<file path="config.mk">
export PLATFORM = ihp-sg13g2
export DESIGN_NAME = mul_sequencer
export DESIGN_NICKNAME = d
export VERILOG_FILES = /design/src/rtl/mul_sequencer.sv
export SDC_FILE = /design/constraint.sdc
export NUM_CORES = 1
export LEC_CHECK = 0
export BUFFER_PORTS_ARGS = -buffer_cell sg13g2_buf_2
export CORE_ASPECT_RATIO = 0.6
export CORE_MARGIN = 17
export CORE_UTILIZATION = 60
export DETAILED_ROUTE_END_ITERATION = 12
export PLACE_DENSITY = 0.92
export SYNTH_ARGS = -nofsm -noshare
export SYNTH_HDL_FRONTEND = slang
export SYNTH_SLANG_ARGS = --single-unit
</file>
<file path="constraint.sdc">
create_clock -name clk -period 2.8 [get_ports clk]
set_input_delay 0.56 -clock clk [delete_from_list [all_inputs] [get_ports clk]]
set_output_delay 0.56 -clock clk [all_outputs]
set_load 0.01 [all_outputs]
</file>
<file path="src/rtl/mul_sequencer.sv">
// Iterative shift-and-add MUL/MLA unit that stalls the Execute stage.
// Each BUSY cycle retires one multiplier bit and stops early at the last set bit.
module mul_sequencer (
    input  logic        clk,
    input  logic        rst_n,
    input  logic        StartE,
    input  logic        AccE,
    input  logic        SetFlagsE,
    input  logic        FlushE,
    input  logic [31:0] SrcA,
    input  logic [31:0] SrcB,
    input  logic [31:0] SrcC,
    output logic        StallMul,
    output logic        Busy,
    output logic        Done,
    output logic [31:0] Result,
    output logic [1:0]  FlagsNZ,
    output logic [1:0]  FlagW
);

    localparam int unsigned DataW = 32;
    localparam int unsigned CntW  = 5;
    localparam logic [CntW-1:0] CntLast = CntW'(DataW - 1);

    typedef enum logic [1:0] {
        IDLE = 2'd0,
        BUSY = 2'd1,
        DONE = 2'd2
    } state_e;

    state_e             state_q, state_d;
    logic [DataW-1:0]   mcand_q, mcand_d;
    logic [DataW-1:0]   mplier_q, mplier_d;
    logic [DataW-1:0]   acc_q, acc_d;
    logic [CntW-1:0]    cnt_q, cnt_d;
    logic               s_q, s_d;
    logic [DataW-1:0]   result_q, result_d;
    logic [1:0]         nz_q, nz_d;

    logic [DataW-1:0]   sum;
    logic [DataW-1:0]   mplier_shr;

    assign sum        = acc_q + (mplier_q[0] ? mcand_q : '0);
    assign mplier_shr = mplier_q >> 1;

    always_ff @(posedge clk or negedge rst_n) begin
        if (!rst_n) begin
            state_q  <= IDLE;
            mcand_q  <= '0;
            mplier_q <= '0;
            acc_q    <= '0;
            cnt_q    <= '0;
            s_q      <= 1'b0;
            result_q <= '0;
            nz_q     <= 2'b01;
        end else begin
            state_q  <= state_d;
            mcand_q  <= mcand_d;
            mplier_q <= mplier_d;
            acc_q    <= acc_d;
            cnt_q    <= cnt_d;
            s_q      <= s_d;
            result_q <= result_d;
            nz_q     <= nz_d;
        end
    end

    // Flush in BUSY wins over completion so an aborted op never publishes.
    always_comb begin
        state_d  = state_q;
        mcand_d  = mcand_q;
        mplier_d = mplier_q;
        acc_d    = acc_q;
        cnt_d    = cnt_q;
        s_d      = s_q;
        result_d = result_q;
        nz_d     = nz_q;
        unique case (state_q)
            IDLE: begin
                if (StartE && !FlushE) begin
                    mcand_d  = SrcA;
                    mplier_d = SrcB;
                    acc_d    = AccE ? SrcC : '0;
                    s_d      = SetFlagsE;
                    cnt_d    = '0;
                    state_d  = BUSY;
                end
            end
            BUSY: begin
                if (FlushE) begin
                    state_d = IDLE;
                end else begin
                    acc_d    = sum;
                    mcand_d  = mcand_q << 1;
                    mplier_d = mplier_shr;
                    cnt_d    = cnt_q + CntW'(1);
                    if ((mplier_shr == '0) || (cnt_q == CntLast)) begin
                        state_d  = DONE;
                        result_d = sum;
                        nz_d     = {sum[DataW-1], (sum == '0)};
                    end
                end
            end
            DONE: begin
                state_d = IDLE;
            end
            default: begin
                state_d = IDLE;
            end
        endcase
    end

    assign Busy     = (state_q == BUSY);
    assign Done     = (state_q == DONE);
    assign FlagW    = ((state_q == DONE) && s_q) ? 2'b10 : 2'b00;
    assign Result   = result_q;
    assign FlagsNZ  = nz_q;
    // Stall is raised in the issue cycle itself so Execute holds the MUL.
    assign StallMul = rst_n && (((state_q == IDLE) && StartE && !FlushE) || (state_q == BUSY));

endmodule

</file>
<file path="ihp-sg13g2_excerpts/config.mk">
# From ihp-sg13g2/config.mk (excerpt)
# The design's config.mk overrides what is set with ?=.
export DONT_USE_CELLS += \
sg13g2_lgcp_1 \
sg13g2_sighold \
sg13g2_slgcp_1 \
sg13g2_dfrbp_2
export MIN_ROUTING_LAYER    ?= Metal2
export MAX_ROUTING_LAYER    ?= Metal5
</file>
<file path="ihp-sg13g2_excerpts/tech.lef">
# From ihp-sg13g2/lef/sg13g2_tech.lef (excerpt)
LAYER Metal1
  TYPE ROUTING ;
  DIRECTION HORIZONTAL ;
  PITCH 0.42 ;
  WIDTH 0.16 ;
END Metal1
LAYER Metal2
  TYPE ROUTING ;
  DIRECTION VERTICAL ;
  PITCH 0.48 ;
  WIDTH 0.20 ;
END Metal2
LAYER Metal3
  TYPE ROUTING ;
  DIRECTION HORIZONTAL ;
  PITCH 0.42 ;
  WIDTH 0.20 ;
END Metal3
LAYER Metal4
  TYPE ROUTING ;
  DIRECTION VERTICAL ;
  PITCH 0.48 ;
  WIDTH 0.20 ;
END Metal4
LAYER Metal5
  TYPE ROUTING ;
  DIRECTION HORIZONTAL ;
  PITCH 0.42 ;
  WIDTH 0.20 ;
END Metal5
# From ihp-sg13g2/lef/sg13g2_stdcell.lef (excerpt)
SITE CoreSite
  CLASS CORE ;
  SIZE 0.48 BY 3.78 ;
END CoreSite
</file>
<file path="ihp-sg13g2_excerpts/setRC.tcl">
# From ihp-sg13g2/setRC.tcl (excerpt)
# Resistance in kohm and capacitance in pF, per um of wire. Final timing uses extracted values instead.
set_layer_rc -layer Metal2 -resistance 2.53519E-03 -capacitance 1.69121E-04
set_layer_rc -layer Metal3 -resistance 1.54329E-03 -capacitance 1.82832E-04
set_layer_rc -layer Metal4 -resistance 6.31424E-04 -capacitance 1.66454E-04
set_layer_rc -layer Metal5 -resistance 6.84051E-04 -capacitance 8.57431E-05
set_wire_rc -signal -resistance 2.07259E-03 -capacitance 1.73072E-04
set_wire_rc -clock -resistance 2.48603E-03 -capacitance 1.44812E-04
</file>
<file path="ihp-sg13g2_excerpts/cells.lib">
/* An excerpt, not the whole library; the values are those that the flow read. It holds, for a
   selection of cell families, the type with the most total area after synthesis of the first run.
   It also covers part of the worst setup path after layout of the first run. Delay tables are given
   for some arcs of that path, cut to the rows and columns near its slews and loads. Of an arc's
   conditions, only those that set its delay on the path are kept. Other cells, attributes and
   tables are omitted. */
/* ihp-sg13g2/lib/sg13g2_stdcell_typ_1p20V_25C.lib */
library (sg13g2_stdcell_typ_1p20V_25C) {
  delay_model : table_lookup;
  capacitive_load_unit (1,pf);
  leakage_power_unit : "1pW";
  time_unit : "1ns";
  voltage_unit : "1V";
  nom_temperature : 25;
  nom_voltage : 1.2;
  operating_conditions (sg13g2_stdcell_typ_1p20V_25C) {
    process : 1;
    temperature : 25;
    voltage : 1.2;
  }
  lu_table_template (TIMING_DELAY_7x7ds1) {
    variable_1 : input_net_transition;
    variable_2 : total_output_net_capacitance;
  }
  cell (sg13g2_a21oi_1) {
    area : 9.072;
    cell_leakage_power : 114.477;
    pin (Y) {
      direction : "output";
      function : "!((A1*A2)+B1)";
      max_capacitance : 0.3;
    }
    pin (A1) {
      direction : "input";
      capacitance : 0.00301392;
      rise_capacitance : 0.00298592;
      fall_capacitance : 0.00304192;
    }
    pin (A2) {
      direction : "input";
      capacitance : 0.00304949;
      rise_capacitance : 0.00309582;
      fall_capacitance : 0.00300316;
    }
    pin (B1) {
      direction : "input";
      capacitance : 0.00287829;
      rise_capacitance : 0.0029488;
      fall_capacitance : 0.00280779;
    }
  }
  cell (sg13g2_a221oi_1) {
    area : 14.5152;
    pin (Y) {
      direction : "output";
      function : "!((A1*A2)+(B1*B2)+C1)";
      max_capacitance : 0.3;
      timing () {
        related_pin : "A1";
        timing_sense : negative_unate;
        timing_type : combinational;
        when : "(A2 * B1 * !B2 * !C1)";
        cell_rise (TIMING_DELAY_7x7ds1) {
          index_1 ("0.0186, 0.0966");
          index_2 ("0.001, 0.0234, 0.039");
          values ( \
            "0.10679, 0.30735, 0.444921", \
            "0.135137, 0.3378, 0.475713" \
          );
        }
      }
    }
    pin (A1) {
      direction : "input";
      capacitance : 0.00296655;
      rise_capacitance : 0.00294125;
      fall_capacitance : 0.00299185;
    }
    pin (A2) {
      direction : "input";
      capacitance : 0.00300247;
      rise_capacitance : 0.00305076;
      fall_capacitance : 0.00295419;
    }
    pin (B1) {
      direction : "input";
      capacitance : 0.00292453;
      rise_capacitance : 0.00291621;
      fall_capacitance : 0.00293285;
    }
    pin (B2) {
      direction : "input";
      capacitance : 0.00302059;
      rise_capacitance : 0.00308525;
      fall_capacitance : 0.00295594;
    }
    pin (C1) {
      direction : "input";
      capacitance : 0.0028559;
      rise_capacitance : 0.00293337;
      fall_capacitance : 0.00277843;
    }
  }
  cell (sg13g2_dfrbpq_1) {
    area : 48.9888;
    cell_leakage_power : 510.516;
    pin (Q) {
      direction : "output";
      function : "IQ";
      max_capacitance : 0.3;
      timing () {
        related_pin : "CLK";
        timing_sense : non_unate;
        timing_type : rising_edge;
        cell_rise (TIMING_DELAY_7x7ds1) {
          index_1 ("0.0186, 0.0966");
          index_2 ("0.0234, 0.039");
          values ( \
            "0.221556, 0.264872", \
            "0.259702, 0.303134" \
          );
        }
      }
    }
    pin (CLK) {
      direction : "input";
      capacitance : 0.00276968;
      rise_capacitance : 0.00296935;
      fall_capacitance : 0.00253673;
    }
    pin (D) {
      direction : "input";
      capacitance : 0.00141962;
      rise_capacitance : 0.00140953;
      fall_capacitance : 0.00142972;
    }
    pin (RESET_B) {
      direction : "input";
      capacitance : 0.00508666;
      rise_capacitance : 0.00509659;
      fall_capacitance : 0.00507838;
    }
    ff (IQ,IQN) {
      clear : "RESET_B'";
      clocked_on : "CLK";
      next_state : "D";
    }
  }
  cell (sg13g2_nor4_2) {
    area : 21.7728;
    pin (Y) {
      direction : "output";
      function : "!(A+B+C+D)";
      max_capacitance : 0.6;
      timing () {
        related_pin : "D";
        timing_sense : negative_unate;
        timing_type : combinational;
        cell_rise (TIMING_DELAY_7x7ds1) {
          index_1 ("0.0966, 0.174, 0.3294");
          index_2 ("0.001, 0.0468, 0.078");
          values ( \
            "0.0865372, 0.365531, 0.550956", \
            "0.10441, 0.392836, 0.578081", \
            "0.129409, 0.45039, 0.636735" \
          );
        }
      }
    }
    pin (A) {
      direction : "input";
      capacitance : 0.00575888;
      rise_capacitance : 0.00569235;
      fall_capacitance : 0.0058254;
    }
    pin (B) {
      direction : "input";
      capacitance : 0.00571716;
      rise_capacitance : 0.00569981;
      fall_capacitance : 0.0057345;
    }
    pin (C) {
      direction : "input";
      capacitance : 0.00567206;
      rise_capacitance : 0.00570015;
      fall_capacitance : 0.00564397;
    }
    pin (D) {
      direction : "input";
      capacitance : 0.00553397;
      rise_capacitance : 0.00571868;
      fall_capacitance : 0.00534926;
    }
  }
  cell (sg13g2_o21ai_1) {
    area : 9.072;
    cell_leakage_power : 126.64;
    pin (Y) {
      direction : "output";
      function : "!((A1+A2)*B1)";
      max_capacitance : 0.3;
      timing () {
        related_pin : "A1";
        timing_sense : negative_unate;
        timing_type : combinational;
        cell_fall (TIMING_DELAY_7x7ds1) {
          index_1 ("0.174, 0.3294, 0.6408");
          index_2 ("0.001, 0.0234");
          values ( \
            "0.089886, 0.206298", \
            "0.11147, 0.254549", \
            "0.137592, 0.328458" \
          );
        }
      }
    }
    pin (A1) {
      direction : "input";
      capacitance : 0.00337155;
      rise_capacitance : 0.00346418;
      fall_capacitance : 0.00327892;
    }
    pin (A2) {
      direction : "input";
      capacitance : 0.0033406;
      rise_capacitance : 0.00352754;
      fall_capacitance : 0.00315366;
    }
    pin (B1) {
      direction : "input";
      capacitance : 0.00320963;
      rise_capacitance : 0.00329962;
      fall_capacitance : 0.00311964;
    }
  }
}
</file>
Yosys cells after proc, flatten, opt, wreduce, memory -nomap -nowiden
Cells that the tools add are included.
Word-level totals
  input port bits: 102
  register bits after elaboration: 138
Cells by class
  multiplexer cells: 19
  equal/unequal tests: 6
  reduce and logical (&&, ||, !) cells: 16
  $add $sub $neg: 2
  bitwise gates (word level): 1
Operators with widths (number)
  $mux 32: 8
  $pmux 32 s2: 3
  $logic_not 32->1: 2
  $add 32x32->32: 1
  $mux 5: 2
  $pmux 5 s2: 1
  $mux 2: 4
  $reduce_and 3->1: 2
  $add 5x1->5 const B: 1
  $eq 5x5->1 const B: 1
  $logic_and 1x1->1: 5
  $ne 2x2->1 const B: 2
  $pmux 2 s2: 1
  $reduce_and 2->1: 2
  $ne 3x2->1 const B: 1
  $eq 2x1->1 const B: 1
  $eq 2x2->1 const B: 1
  $logic_not 2->1: 1
  $logic_or 1x1->1: 2
  $reduce_bool 2->1: 1
  $logic_not 1->1: 1
  $not 1->1: 1

Logic depth before layout (Yosys ltp)
Gate-level depths: netlist of the first run.
  depth after elaboration: 5
  mapped depth: 16
  gate-level depth less buffers: 12

Least setup slack after synthesis of the first run
No wires, ideal clock.
  path type: reg-to-reg
  start point: register acc_q[0]
  end point: register nz_q[0] (netlist: FlagsNZ[0])
  path slack: 0.706 ns
  clock period less this slack: 2.094 ns
  stages on the path, launching flop included: 15
  arrival: 1.964 ns
  setup time: 0.130 ns
  path buffers: 2
  cells stage by stage: dfrbpq_1 -> buf_16 -> a22oi_1 -> o21ai_1 -> nand3_1 -> a221oi_1 -> buf_4 -> or3_1 -> nand4_1 -> nor4_2 -> nand4_1 -> nor4_2 -> nand4_1 -> nor4_2 -> a22oi_1
Between the ends
  word-level cells in the longest chain between the ends: 2
RTL lines
  from (decl): RTL line 34  | logic [DataW-1:0] acc_q, acc_d;
  from (signal assigned): RTL line 51  | acc_q <= '0;
  from (signal assigned): RTL line 60  | acc_q <= acc_d;
  $add 32x32->32: RTL line 43  | assign sum = acc_q + (mplier_q[0] ? mcand_q : '0);
  $logic_not 32->1: RTL line 100  | nz_d = {sum[DataW-1], (sum == '0)};
  to (signal assigned): RTL line 64  | nz_q <= nz_d;
  to (decl): RTL line 38  | logic [1:0] nz_q, nz_d;
Every way passes these cells.
A chain may end at the register's enable or synchronous reset.

Worst setup path in the final report of the first run
  start point: register mcand_q[1]
  end point: register nz_q[0] (netlist: FlagsNZ[0])
Between the ends
  word-level cells in the longest chain between the ends: 3
RTL lines
  from (decl): RTL line 32  | logic [DataW-1:0] mcand_q, mcand_d;
  from (signal assigned): RTL line 58  | mcand_q <= mcand_d;
  $mux 32: RTL line 43
  $add 32x32->32: RTL line 43
  $logic_not 32->1: RTL line 100
Every way passes these cells.

Cells and area after synthesis of the first run, for the excerpt's cell types
Cells by type
  dfrbpq_1: number 137, area of all instances 6711.5 µm²
  a21oi_1: number 163, area of all instances 1478.7 µm²
  o21ai_1: number 120, area of all instances 1088.6 µm²
  a221oi_1: number 30, area of all instances 435.5 µm²
  nor4_2: number 3, area of all instances 65.3 µm²
  other types (34): number 870, area of all instances 8289.7 µm²
  all cells: number 1323, area of all instances 18069.3 µm²

Slew, load and delay along the final worst setup path of the first run
With extracted wires. A load is pins plus wire; the timer also models wire resistance, so a delay can differ from the table's value at that load.
Launch
  path type: reg-to-reg
  launch clock arrival: 0.3702 ns
Arcs
  dfrbpq_1: pins CLK to Q, transitions rise to rise, input wire delay 0.0000 ns, input transition 0.0266 ns, output load 0.0387 pF, arc delay 0.2678 ns
  a22oi_1: pins B1 to Y, transitions rise to fall, input wire delay 0.0001 ns, input transition 0.1619 ns, output load 0.0216 pF, arc delay 0.1866 ns
  o21ai_1: pins A1 to Y, transitions fall to rise, input wire delay 0.0006 ns, input transition 0.1634 ns, output load 0.0158 pF, arc delay 0.2223 ns
  nand3_1: pins C to Y, transitions rise to fall, input wire delay 0.0001 ns, input transition 0.1912 ns, output load 0.0077 pF, arc delay 0.1482 ns
  a221oi_1: pins B2 to Y, transitions fall to rise, input wire delay 0.0001 ns, input transition 0.1100 ns, output load 0.0287 pF, arc delay 0.3890 ns
  o21ai_1: pins A1 to Y, transitions rise to fall, input wire delay 0.0005 ns, input transition 0.4105 ns, output load 0.0152 pF, arc delay 0.2170 ns
  buf_1: pins A to X, transitions fall to fall, input wire delay 0.0003 ns, input transition 0.1536 ns, output load 0.0081 pF, arc delay 0.1185 ns
  a21o_1: pins A2 to X, transitions fall to fall, input wire delay 0.0001 ns, input transition 0.0379 ns, output load 0.0066 pF, arc delay 0.1244 ns
  a221oi_1: pins A1 to Y, transitions fall to rise, input wire delay 0.0001 ns, input transition 0.0386 ns, output load 0.0108 pF, arc delay 0.2021 ns
  nand4_1: pins A to Y, transitions rise to fall, input wire delay 0.0001 ns, input transition 0.1975 ns, output load 0.0070 pF, arc delay 0.1610 ns
  nor4_2: pins C to Y, transitions fall to rise, input wire delay 0.0001 ns, input transition 0.1361 ns, output load 0.0048 pF, arc delay 0.1468 ns
  nand4_1: pins C to Y, transitions rise to fall, input wire delay 0.0000 ns, input transition 0.1201 ns, output load 0.0059 pF, arc delay 0.1510 ns
  nor4_2: pins D to Y, transitions fall to rise, input wire delay 0.0000 ns, input transition 0.1184 ns, output load 0.0052 pF, arc delay 0.1175 ns
  a22oi_1: pins B1 to Y, transitions rise to fall, input wire delay 0.0000 ns, input transition 0.1150 ns, output load 0.0021 pF, arc delay 0.0742 ns
At the end point
  arrival: 2.8986 ns
  data required time: 3.0312 ns
  path slack: 0.1326 ns

==> summary.md, run 1 <==
| Metric | Value |
|---|---|
| Outcome | complete, but fails checks |
| Failing checks | fanout limit |
| Cell variety after synth | 39 |
| Initial antenna violation count | 0 |
| Drt pass-1 iters | 5 |
| CTS tree | built |
| Hold WS | 284 ps |
| DRC errors left | 0 |
| Tcrit/Tclk final | 95.3% |
| Post-DP HPWL | 35.4 mm |
| Die width | 258 µm |
| Max Root-Sink Buffers | 3 |
| Primary FF master, synth | dfrbpq_1 |
| Crit end category | flop |
| Largest net degree at the start of global routing | 17 |
| Core area | 29600 µm² |
| Row count | 35 |
| Hold_sp | Result[27]$_DFFE_PN0P_ |
| Main combinational cell family by area after synthesis | simple AND/OR/NAND/NOR gates |
| Well Taps | 0 |
| IO buf count | 139 |
| Hold Path Class | flop to flop |
| Routed Antenna Nets | 0 |
| Maxcap violations | 0 |
| Most common cell after layout, fill and taps aside | a21oi_1 |
| GRT Resource Usage Total | 13.5% |
| Clk pwr share | 25.3% |
| Sw power | 3.42 mW |
| Number of global-route vias before repair | 10200 |
| Synth Net Count | 1425 |
| Die Ht | 168 µm |
| First-pass GRT wire length | 69.8 mm |
| Crit path DAT | 2900 ps |
| Routed WL per cell | 29.5 µm |
| Worst slack, placed | 184 ps |
| Reg2reg start | mcand_q[1]$_DFFE_PN0P_ |
| Multiplexer area fraction after synthesis | 2.83% |
| Relative slew slack | 82.8% |
| GR Overflow Total | 0 |
| Fin nets | 1635 |
| Finished Cell Area | 20700 µm² |
| Worst-skew pair later-pin latency | 370 ps |
| Critical path class | flop to flop |
| Area growth syn-to-layout | 14.7% |
| XOR/XNOR share of the synthesized area | 4.34% |
| Vias per cell | 6.95 |
| Dominant cell type by area after synthesis | dfrbpq_1 |
| Sequential Power Share | 37.4% |
| Top Ports | 141 |
| Ant. Diodes | 0 |
| Layout Skew | 11.6 ps |
| WL Metal2 | 20.8 mm |
| Power consumption | 9.67 mW |
| Pins Over Slew Limit | 0 |
| Comb pwr share | 37.3% |
| Mapped Cells | 1323 |
| Placement-stage cell area | 19100 µm² |
| Drt initial violations | 1031 |
| Pint | 6.25 mW |
| Reg clk slew, reported paths | 30 ps |
| Synth warn | 1 |
| Setup ws final | 133 ps |
| Syn Area/Cell | 13.7 µm² |
| Most frequent cells in the layout | 163 x a21oi_1, 155 x buf_1, 141 x buf_2 |
| Worst-path fanout max | 8 |
| Largest cells by area after synthesis | dfrbpq_1 37%, a21oi_1 8.2%, o21ai_1 6.0% |
| Peak VDD IR | 9.27 mV |
| Post-layout util | 70.0% |
| Seq/Total Area, Yosys | 37.1% |
| Metal4 routed WL | 3.85 mm |
| Num CTS Buffers | 49 |
| DR WL Metal3 | 20.6 mm |
| Worst EP required | 3030 ps |
| Initial Util | 61.1% |
| Synth Register Bits | 137 |
| Detailed Route WL | 45.4 mm |
| Routability cong. | 0.530 |
| Least-Margin Pin Slew | 432 ps |
| CTS H-Tree Depth | 5 |
| Fill cells | 1397 |
| Final setup fails | 0 |
| Power Dens Cells | 467 nW/µm² |
| Static leakage | 700 nW |
| Root Buffer | buf_8 |
| Sw frac | 35.3% |
| CTS Sinks | 137 |
| R2R Setup Slk | 130 ps |
| Synth top area share | 37.1% |
| Die area | 43500 µm² |
| Final hold vios | 0 |
| Cts-stage hold buffer count | 0 |
| Ratio of cells with drive above 1 in the final layout | 13.6% |
| Max-fanout violation count | 1 |
| Synth Cell Area | 18100 µm² |
| Crit path from | mcand_q[1]$_DFFE_PN0P_ |
| Routed vias | 10700 |
| Post-synthesis compound-gate area fraction | 22.2% |
| CP startpoint kind | flop |
| Max Freq | 375 MHz |
| Post-layout minimum cycle time | 2670 ps |
| Simple-gate share of the synthesized area | 24.4% |
-- metal layers --
| metal | global-route usage [%] | vias up | share of wire [%] |
|---|---|---|---|
| Metal5 | 0 | - | 0.33 |
| Metal1 | - | 5102 | - |
| Metal3 | 22.3 | 668 | 45 |
| Metal4 | 0.846 | 28 | 8.5 |
| Metal2 | 31.9 | 4904 | 46 |
-- critical path, cell delays in order (launching register included) --
cell,delay [ps]
dfrbpq_1,270
a22oi_1,190
o21ai_1,220
nand3_1,150
a221oi_1,390
o21ai_1,220
buf_1,120
a21o_1,120
a221oi_1,200
nand4_1,160
nor4_2,150
nand4_1,150
nor4_2,120
a22oi_1,70
-- final timing paths --
path                                            endpoint  depth (start not counted)
worst max-delay path              FlagsNZ[0]$_DFFE_PN1P_                         13
min in group asynchronous        mcand_q[22]$_DFFE_PN0P_                          1
max in group asynchronous       mplier_q[26]$_DFFE_PN0P_                          4
worst min register to register    Result[27]$_DFFE_PN0P_                          2
worst min-delay path              Result[27]$_DFFE_PN0P_                          2
worst max register to register    FlagsNZ[0]$_DFFE_PN1P_                         13
-- cell usage after synthesis (all sizes together), types with 25 or more instances --
cell type,count
mux2,28
and2,71
dfrbpq,137
buf,138
inv,58
xnor2,46
a21o,32
a221oi,30
nor2,122
nand3,38
nor4,25
a22oi,55
o21ai,120
nand2,129
a21oi,163
-- power by group through the flow --
| stage | logic (mW) | registers, mW | clock network, mW |
|---|---|---|---|
| 3_3_place_gp | 3.27 | 3.59 | 0 |
| 4_1_cts | 3.46 | 3.60 | 2.44 |
| 3_5_place_dp | 3.42 | 3.61 | 0 |
| 6_report | 3.61 | 3.62 | 2.45 |
| 2_1_floorplan | 2.91 | 3.33 | 0 |
| 5_1_grt | 3.91 | 3.66 | 2.55 |
-- cell families after synthesis --
logic type,after synthesis
AOI/OAI and AO/OA,400
buffers and inverters,196
muxes,28
other,1
and+or+nand+nor,507
DFF,137
xor gates and xnor gates,54
-- what timing repair did --
item	in CTS	in global routing
setup endpoints to repair	0	2
resized for setup	0	1
setup buffers	0	9
hold endpoints to repair	0	0
-- layout make-up --
type                    instances  area [µm²]  share of cell area [%]
clock buffers                  49        1500                    7.26
clock inverters                 9        49.0                   0.236
flip-flops and latches        137        6710                    32.4
multi-input cells             989        9720                    46.9
repair buffers                297        2420                    11.7
inverters                      58         316                    1.52
tie cells                       1        7.26                  0.0350
-- registers in the layout (all words and copies together) (netlist names) --
signal and count:
cnt_q 5, acc_q 32, mcand_q 32, mplier_q 32
FlagsNZ 1, state_q 2, s_q 1, Result 32
-- per-stage QoR --
| stage | cells | TNS [ps] |
|---|---|---|
| after global routing | 1540 | -22.2 |
| after detailed placement | 1473 | 0 |
| final | 1540 | 0 |
| after floorplan | 1323 | 0 |
| after CTS | 1531 | 0 |
| after global placement | 1473 | 0 |
Power figures use the tool's default switching activity.
==> run 2: changes to the inputs <==
BUFFER_PORTS_ARGS = -buffer_cell sg13g2_buf_1   (was -buffer_cell sg13g2_buf_2)
==> summary.md, run 2 (same netlist as run 1, synthesis figures left out) <==
| Metric | Value |
|---|---|
| Tcrit/Tclk final | 95.8% (+0.52 points) |
| Ratio of cells with drive above 1 in the final layout | 4.79% (-8.8 points) |
| GRT Resource Usage Total | 13.6% (+0.080 points) |
| Least-Margin Pin Slew | 431 ps (-1.23 ps) |
| Most frequent cells in the layout | 299 x buf_1, 163 x a21oi_1, 134 x dfrbpq_1 |
| Slowest CP cell | a221oi_1 |
| Static leakage | 708 nW (+1.2%) |
| Finished Cell Area | 20500 µm² (-1.0%) |
| Seq. cell area | 6720 µm² (about the same) |
| Post-layout minimum cycle time | 2680 ps (+14.6 ps) |
| Critical path class | flop to flop |
| Final setup fails | 0 (unchanged) |
| Num CTS Buffers | 49 (unchanged) |
| Worst EP required | 3030 ps (about the same) |
| Area growth syn-to-layout | 13.5% |
| Most common cell after layout, fill and taps aside | buf_1 |
| Setup ws final | 118 ps (-14.6 ps) |
| Worst-path fanout max | 7 (-1) |
| Hold Path Class | flop to flop |
| CTS H-Tree Depth | 5 (unchanged) |
| Die width | 258 µm (unchanged) |
| Power consumption | 9.74 mW (+0.75%) |
| Max Freq | 373 MHz (-0.54%) |
| Multi-input gate area | 9730 µm² (+0.15%) |
| CP top delay family | compound AO/OA/AOI/OAI gates |
| DR WL Metal3 | 20.9 mm (+1.5%) |
| IO buf count | 139 (unchanged) |
| First-pass GRT wire length | 70.4 mm (+0.87%) |
| Die Ht | 168 µm (unchanged) |
| CTS Sinks | 137 (unchanged) |
| Row count | 35 (unchanged) |
| Fin nets | 1639 (+0.24%) |
| CTS tree | built |
| Placed Cells | 1471 (-0.14%) |
| Routed Antenna Nets | 0 (unchanged) |
| Failing checks | fanout limit |
| Final hold vios | 0 (unchanged) |
| Well Taps | 0 (unchanged) |
| Finished Layout Cells | 1544 (+0.26%) |
| Ant. Diodes | 0 (unchanged) |
| Max Root-Sink Buffers | 3 (unchanged) |
| CP max stage delay | 410 ps (+20 ps) |
| DRC errors left | 0 (unchanged) |
| Setup TNS | 0 ps (unchanged) |
| Max-fanout violation count | 1 (unchanged) |
| Largest net degree at the start of global routing | 17 (unchanged) |
| Post-DP HPWL | 35.3 mm (-0.25%) |
| Layout Skew | 9.05 ps (-2.54 ps) |
| Cells along the critical path | buf_1 > buf_1 > o21ai_1 > nand3_1 > a221oi_1 > o21ai_1 > buf_1 > a21oi_1 > or3_2 > nand4_1 > nor4_2 > nand4_1 > nor4_2 > a22oi_1 |
| CP bufs+invs | 3 (+2) |
| Crit end category | flop |
| Power Dens Cells | 475 nW/µm² (+1.8%) |
| Placement-stage cell area | 18800 µm² (-1.4%) |
| Maxcap violations | 0 (unchanged) |
| Drt pass-1 iters | 5 (unchanged) |
| Uppermost layer routed | Metal5 |
| Metal4 routed WL | 4.44 mm (+15%) |
| Vias per cell | 7.07 (+1.8%) |
| Worst-skew pair later-pin latency | 370 ps (about the same) |
| Initial Util | 61.1% (unchanged) |
| Core area | 29600 µm² (unchanged) |
| Root Buffer | buf_8 |
| Fill cells | 1373 (-1.7%) |
| R2R Setup Slk | 120 ps (about the same) |
| GR Overflow Total | 0 (unchanged) |
| Routability cong. | 0.550 (+3.9%) |
| Drt initial violations | 984 (-4.6%) |
| Top Ports | 141 (unchanged) |
| Routed vias | 10900 (+2.0%) |
| Number of global-route vias before repair | 10300 (+1.0%) |
| Crit path DAT | 2910 ps (about the same) |
| CP startpoint kind | flop |
| Most used cell, CP | buf_1 |
| WL Metal2 | 20.4 mm (-1.9%) |
| Relative slew slack | 82.8% (about the same) |
| Pins Over Slew Limit | 0 (unchanged) |
| Peak VDD IR | 5.54 mV (-40%) |
| Detailed Route WL | 45.9 mm (+1.1%) |
| Outcome | complete, but fails checks |
| Die area | 43500 µm² (unchanged) |
| Routed WL per cell | 29.7 µm (+0.87%) |
| Initial antenna violation count | 0 (unchanged) |
| Reg clk slew, reported paths | 30 ps (about the same) |
| Worst slack, placed | 187 ps (+2.24 ps) |
-- run 2: changes by cell type in the layout (fill, tap and decap cells not counted) --
cell / delta
nand2_2: +1
nand2_1: -1
nor4_1: -1
dfrbpq_1: -3
nor4_2: +1
buf_4: -1
buf_2: -139
buf_1: +144
dfrbpq_2: +3
-- run 2: routing by layer --
layer	global-route usage (%)	up-vias
Metal4	1.13	25
Metal5	0	-
Metal3	22.6	780
Metal2	31.6	5000
Metal1	-	5115
-- run 2: final timing paths --
check / to / cells past startpoint / from
max: FlagsNZ[0]$_DFFE_PN1P_ / 14 / mplier_q[0]$_DFFE_PN0P_
min: Result[21]$_DFFE_PN0P_ / 2 / Result[21]$_DFFE_PN0P_
max reg2reg: FlagsNZ[0]$_DFFE_PN1P_ / 14 / mplier_q[0]$_DFFE_PN0P_
min reg2reg: Result[21]$_DFFE_PN0P_ / 2 / Result[21]$_DFFE_PN0P_
max in group asynchronous: Result[19]$_DFFE_PN0P_ / 4 / rst_n
min in group asynchronous: Result[26]$_DFFE_PN0P_ / 1 / rst_n
-- run 2: stage by stage --
step	utilization, %	hold WS (ps)
floorplan	-	270
global placement	63.6	271
detailed placement	63.6	275
CTS	68.9	281
global route	69.3	298
finish	69.3	280
-- run 2: area by class of cell --
class                   count  share of cell area (%)
repair buffers            301                    10.7
multi-input cells         989                    47.4
clock buffers              49                    7.33
inverters                  58                    1.54
tie cells                   1                  0.0354
flip-flops and latches    137                    32.7
clock inverters             9                   0.239
-- run 2: timing repair --
action,in CTS,in global routing
resized for setup,0,6
setup endpoints to repair,0,2
setup buffers,0,15
hold buffers,0,0
-- run 2: worst register-to-register path, stage delays in order, from the launching register on --
cell	delay (ps)
dfrbpq_1	230
buf_1	140
buf_1	130
o21ai_1	70
nand3_1	190
a221oi_1	410
o21ai_1	260
buf_1	130
a21oi_1	160
or3_2	170
nand4_1	120
nor4_2	160
nand4_1	170
nor4_2	120
a22oi_1	90
-- run 2: where the power goes --
part	internal (mW)	total, mW	switching (mW)
clock	1.70	2.45	0.750
sequential	3.22	3.62	0.397
combinational	1.34	3.68	2.34
==> run 3: changes to the inputs <==
--- a/config.mk
+++ b/config.mk
@@ -10,5 +10,5 @@
 export CORE_MARGIN = 17
-export CORE_UTILIZATION = 60
+export CORE_UTILIZATION = 64
 export DETAILED_ROUTE_END_ITERATION = 12
-export PLACE_DENSITY = 0.92
+export PLACE_DENSITY = 0.95
 export SYNTH_ARGS = -nofsm -noshare
==> constraint.sdc (replaced) <==
create_clock -name clk -period 3.3 [get_ports clk]
set_input_delay 0.495 -clock clk [delete_from_list [all_inputs] [get_ports clk]]
set_output_delay 0.495 -clock clk [all_outputs]
set_load 0.01 [all_outputs]
==> summary.md, run 3 (same netlist as run 1, synthesis figures left out) <==
| Metric | Value |
|---|---|
| Setup ws final | 420 ps (+302 ps) |
| Crit path DAT | 3120 ps (+210 ps) |
| Row count | 33 (-5.7%) |
| Post-DP HPWL | 35.2 mm (-0.46%) |
| Drt pass-1 iters | 6 (+1) |
| Routed Antenna Nets | 0 (unchanged) |
| Largest net degree at the start of global routing | 17 (unchanged) |
| Maxcap violations | 0 (unchanged) |
| Relative slew slack | 80.7% (-2.1 points) |
| IO buf count | 139 (unchanged) |
| CTS tree | built |
| Die Ht | 164 µm (-2.5%) |
| Cts-stage hold buffer count | 0 (unchanged) |
| Slowest CP cell | a221oi_1 |
| Most frequent cells in the layout | 278 x buf_1, 163 x a21oi_1, 137 x dfrbpq_1 |
| Num CTS Buffers | 49 (unchanged) |
| Finished Layout Cells | 1521 (-1.5%) |
| Post-layout util | 75.3% (+5.9 points) |
| Max Root-Sink Buffers | 3 (unchanged) |
| Fill cells | 1138 (-17%) |
| Root Buffer | buf_8 |
| Tcrit/Tclk final | 87.3% (-8.5 points) |
| Worst-skew pair later-pin latency | 370 ps (about the same) |
| CP startpoint kind | flop |
| Pins Over Slew Limit | 0 (unchanged) |
| Worst slack, placed | 639 ps (+453 ps) |
| Area growth syn-to-layout | 12.5% |
| Fin nets | 1616 (-1.4%) |
| Least-Margin Pin Slew | 484 ps (+53.4 ps) |
| Reg clk slew, reported paths | 30 ps (about the same) |
| Layout Skew | 10.6 ps (+1.54 ps) |
| CTS Sinks | 137 (unchanged) |
| Multi-input gate area | 9720 µm² (-0.15%) |
| Unrepaired setup endpoints after global routing | no |
| Max Freq | 347 MHz (-6.9%) |
| Worst-path fanout max | 8 (+1) |
| Top Ports | 141 (unchanged) |
| CP top delay family | compound AO/OA/AOI/OAI gates |
| Drt initial violations | 1148 (+17%) |
| Peak VDD IR | 9.71 mV (+75%) |
| Initial antenna violation count | 0 (unchanged) |
| Worst EP required | 3540 ps (+510 ps) |
| Routability cong. | 0.571 (+3.7%) |
| GRT Resource Usage Total | 14.7% (+1.1 points) |
| Detailed Route WL | 45.9 mm (about the same) |
| Post-CTS setup repair buffer count | 0 (unchanged) |
| Well Taps | 0 (unchanged) |
| Outcome | complete, but fails checks |
| Routed vias | 10800 (-1.3%) |
| Final hold vios | 0 (unchanged) |
| Ratio of cells with drive above 1 in the final layout | 4.40% (-0.39 points) |
| Initial Util | 66.9% (+5.9 points) |
| Post-CTS sizing | 0 (unchanged) |
| Die area | 41200 µm² (-5.2%) |
| Seq. cell area | 6710 µm² (about the same) |
| Setup TNS | 0 ps (unchanged) |
| CP max stage delay | 410 ps (about the same) |
| Final setup fails | 0 (unchanged) |
| Routed WL per cell | 30.2 µm (+1.6%) |
| Critical path class | flop to flop |
| Cells along the critical path | a22oi_1 > o21ai_1 > nand3_1 > a221oi_1 > o21ai_1 > buf_1 > a21o_1 > a221oi_1 > nand4_1 > nor4_2 > nand4_1 > nor4_2 > a22oi_1 |
| DRC errors left | 0 (unchanged) |
| Max-fanout violation count | 1 (unchanged) |
| Placed Cells | 1463 (-0.54%) |
| Die width | 251 µm (-2.8%) |
| Failing checks | fanout limit |
| Hold WS | 280 ps (+0.252 ps) |
| Hold Path Class | flop to flop |
| First-pass GRT wire length | 71.3 mm (+1.3%) |
| Power Dens Cells | 404 nW/µm² (-15%) |
| Number of global-route vias before repair | 10500 (+1.3%) |
| CP bufs+invs | 1 (-2) |
| CTS H-Tree Depth | 5 (unchanged) |
| Static leakage | 569 nW (-20%) |
| GR Overflow Total | 0 (unchanged) |
| Crit end category | flop |
| Ant. Diodes | 0 (unchanged) |
| Post-layout minimum cycle time | 2880 ps (+198 ps) |
| Core area | 27000 µm² (-8.7%) |
| Vias per cell | 7.09 (+0.19%) |
| Most common cell after layout, fill and taps aside | buf_1 |
## run 3: cell count changes in the layout (fill, tap and decap cells not counted)
cell	change
buf_1	-21
dfrbpq_1	+3
dfrbpq_2	-3
buf_2	-2
nand2_1	+1
nand2_2	-1
nor4_1	+1
nor4_2	-1
## run 3: layout make-up
| cell class | count | share of cell area [%] |
|---|---|---|
| Inverter | 58 | 1.55 |
| Clock inverter | 9 | 0.241 |
| Timing Repair Buffer | 278 | 9.93 |
| Clock buffer | 49 | 7.40 |
| Tie cell | 1 | 0.0357 |
| Multi-Input combinational cell | 989 | 47.8 |
| Sequential cell | 137 | 33.0 |
## run 3: worst register-to-register path: stages (launching register included)
cell and delay, ps:
dfrbpq_1 270, a22oi_1 180, o21ai_1 250, nand3_1 170, a221oi_1 410, o21ai_1 190, buf_1 190, a21o_1 160
a221oi_1 170, nand4_1 200, nor4_2 190, nand4_1 180, nor4_2 120, a22oi_1 80
## run 3: report_power, final
part           internal, mW  total [mW]  switching (mW)
clock network          1.44        2.09           0.642
registers              2.73        3.06           0.328
logic                  1.10        3.07            1.98
total                  5.27        8.22            2.95
## run 3: routing by layer
metal	global-route usage (%)	part of all wire [%]	wire length, µm	vias to the layer above
Metal1	-	-	-	5064
Metal2	34.8	44	20400	4935
Metal3	24.1	45	20900	749
Metal4	1.11	9.7	4470	30
Metal5	0	0.46	209	-
## run 3: final timing paths
| check | from | slack [ps] | end | cells past startpoint |
|---|---|---|---|---|
| worst max register to register | acc_q[0]$_DFFE_PN0P_ | 420 | FlagsNZ[0]$_DFFE_PN1P_ | 13 |
| worst min-delay path | Result[0]$_DFFE_PN0P_ | 280 | Result[0]$_DFFE_PN0P_ | 2 |
| worst min register to register | Result[0]$_DFFE_PN0P_ | 280 | Result[0]$_DFFE_PN0P_ | 2 |
| worst max-delay path | acc_q[0]$_DFFE_PN0P_ | 420 | FlagsNZ[0]$_DFFE_PN1P_ | 13 |
| max in group asynchronous | rst_n | 1800 | Result[23]$_DFFE_PN0P_ | 5 |
| min in group asynchronous | rst_n | 490 | mcand_q[26]$_DFFE_PN0P_ | 1 |
## run 3: per-stage QoR
stage          power, mW  instance area [µm²]
2_1_floorplan       5.30                18100
5_1_grt             8.57                20300
3_3_place_gp        5.79                18800
6_report            8.22                20300
4_1_cts             8.06                20300
3_5_place_dp        5.94                18800
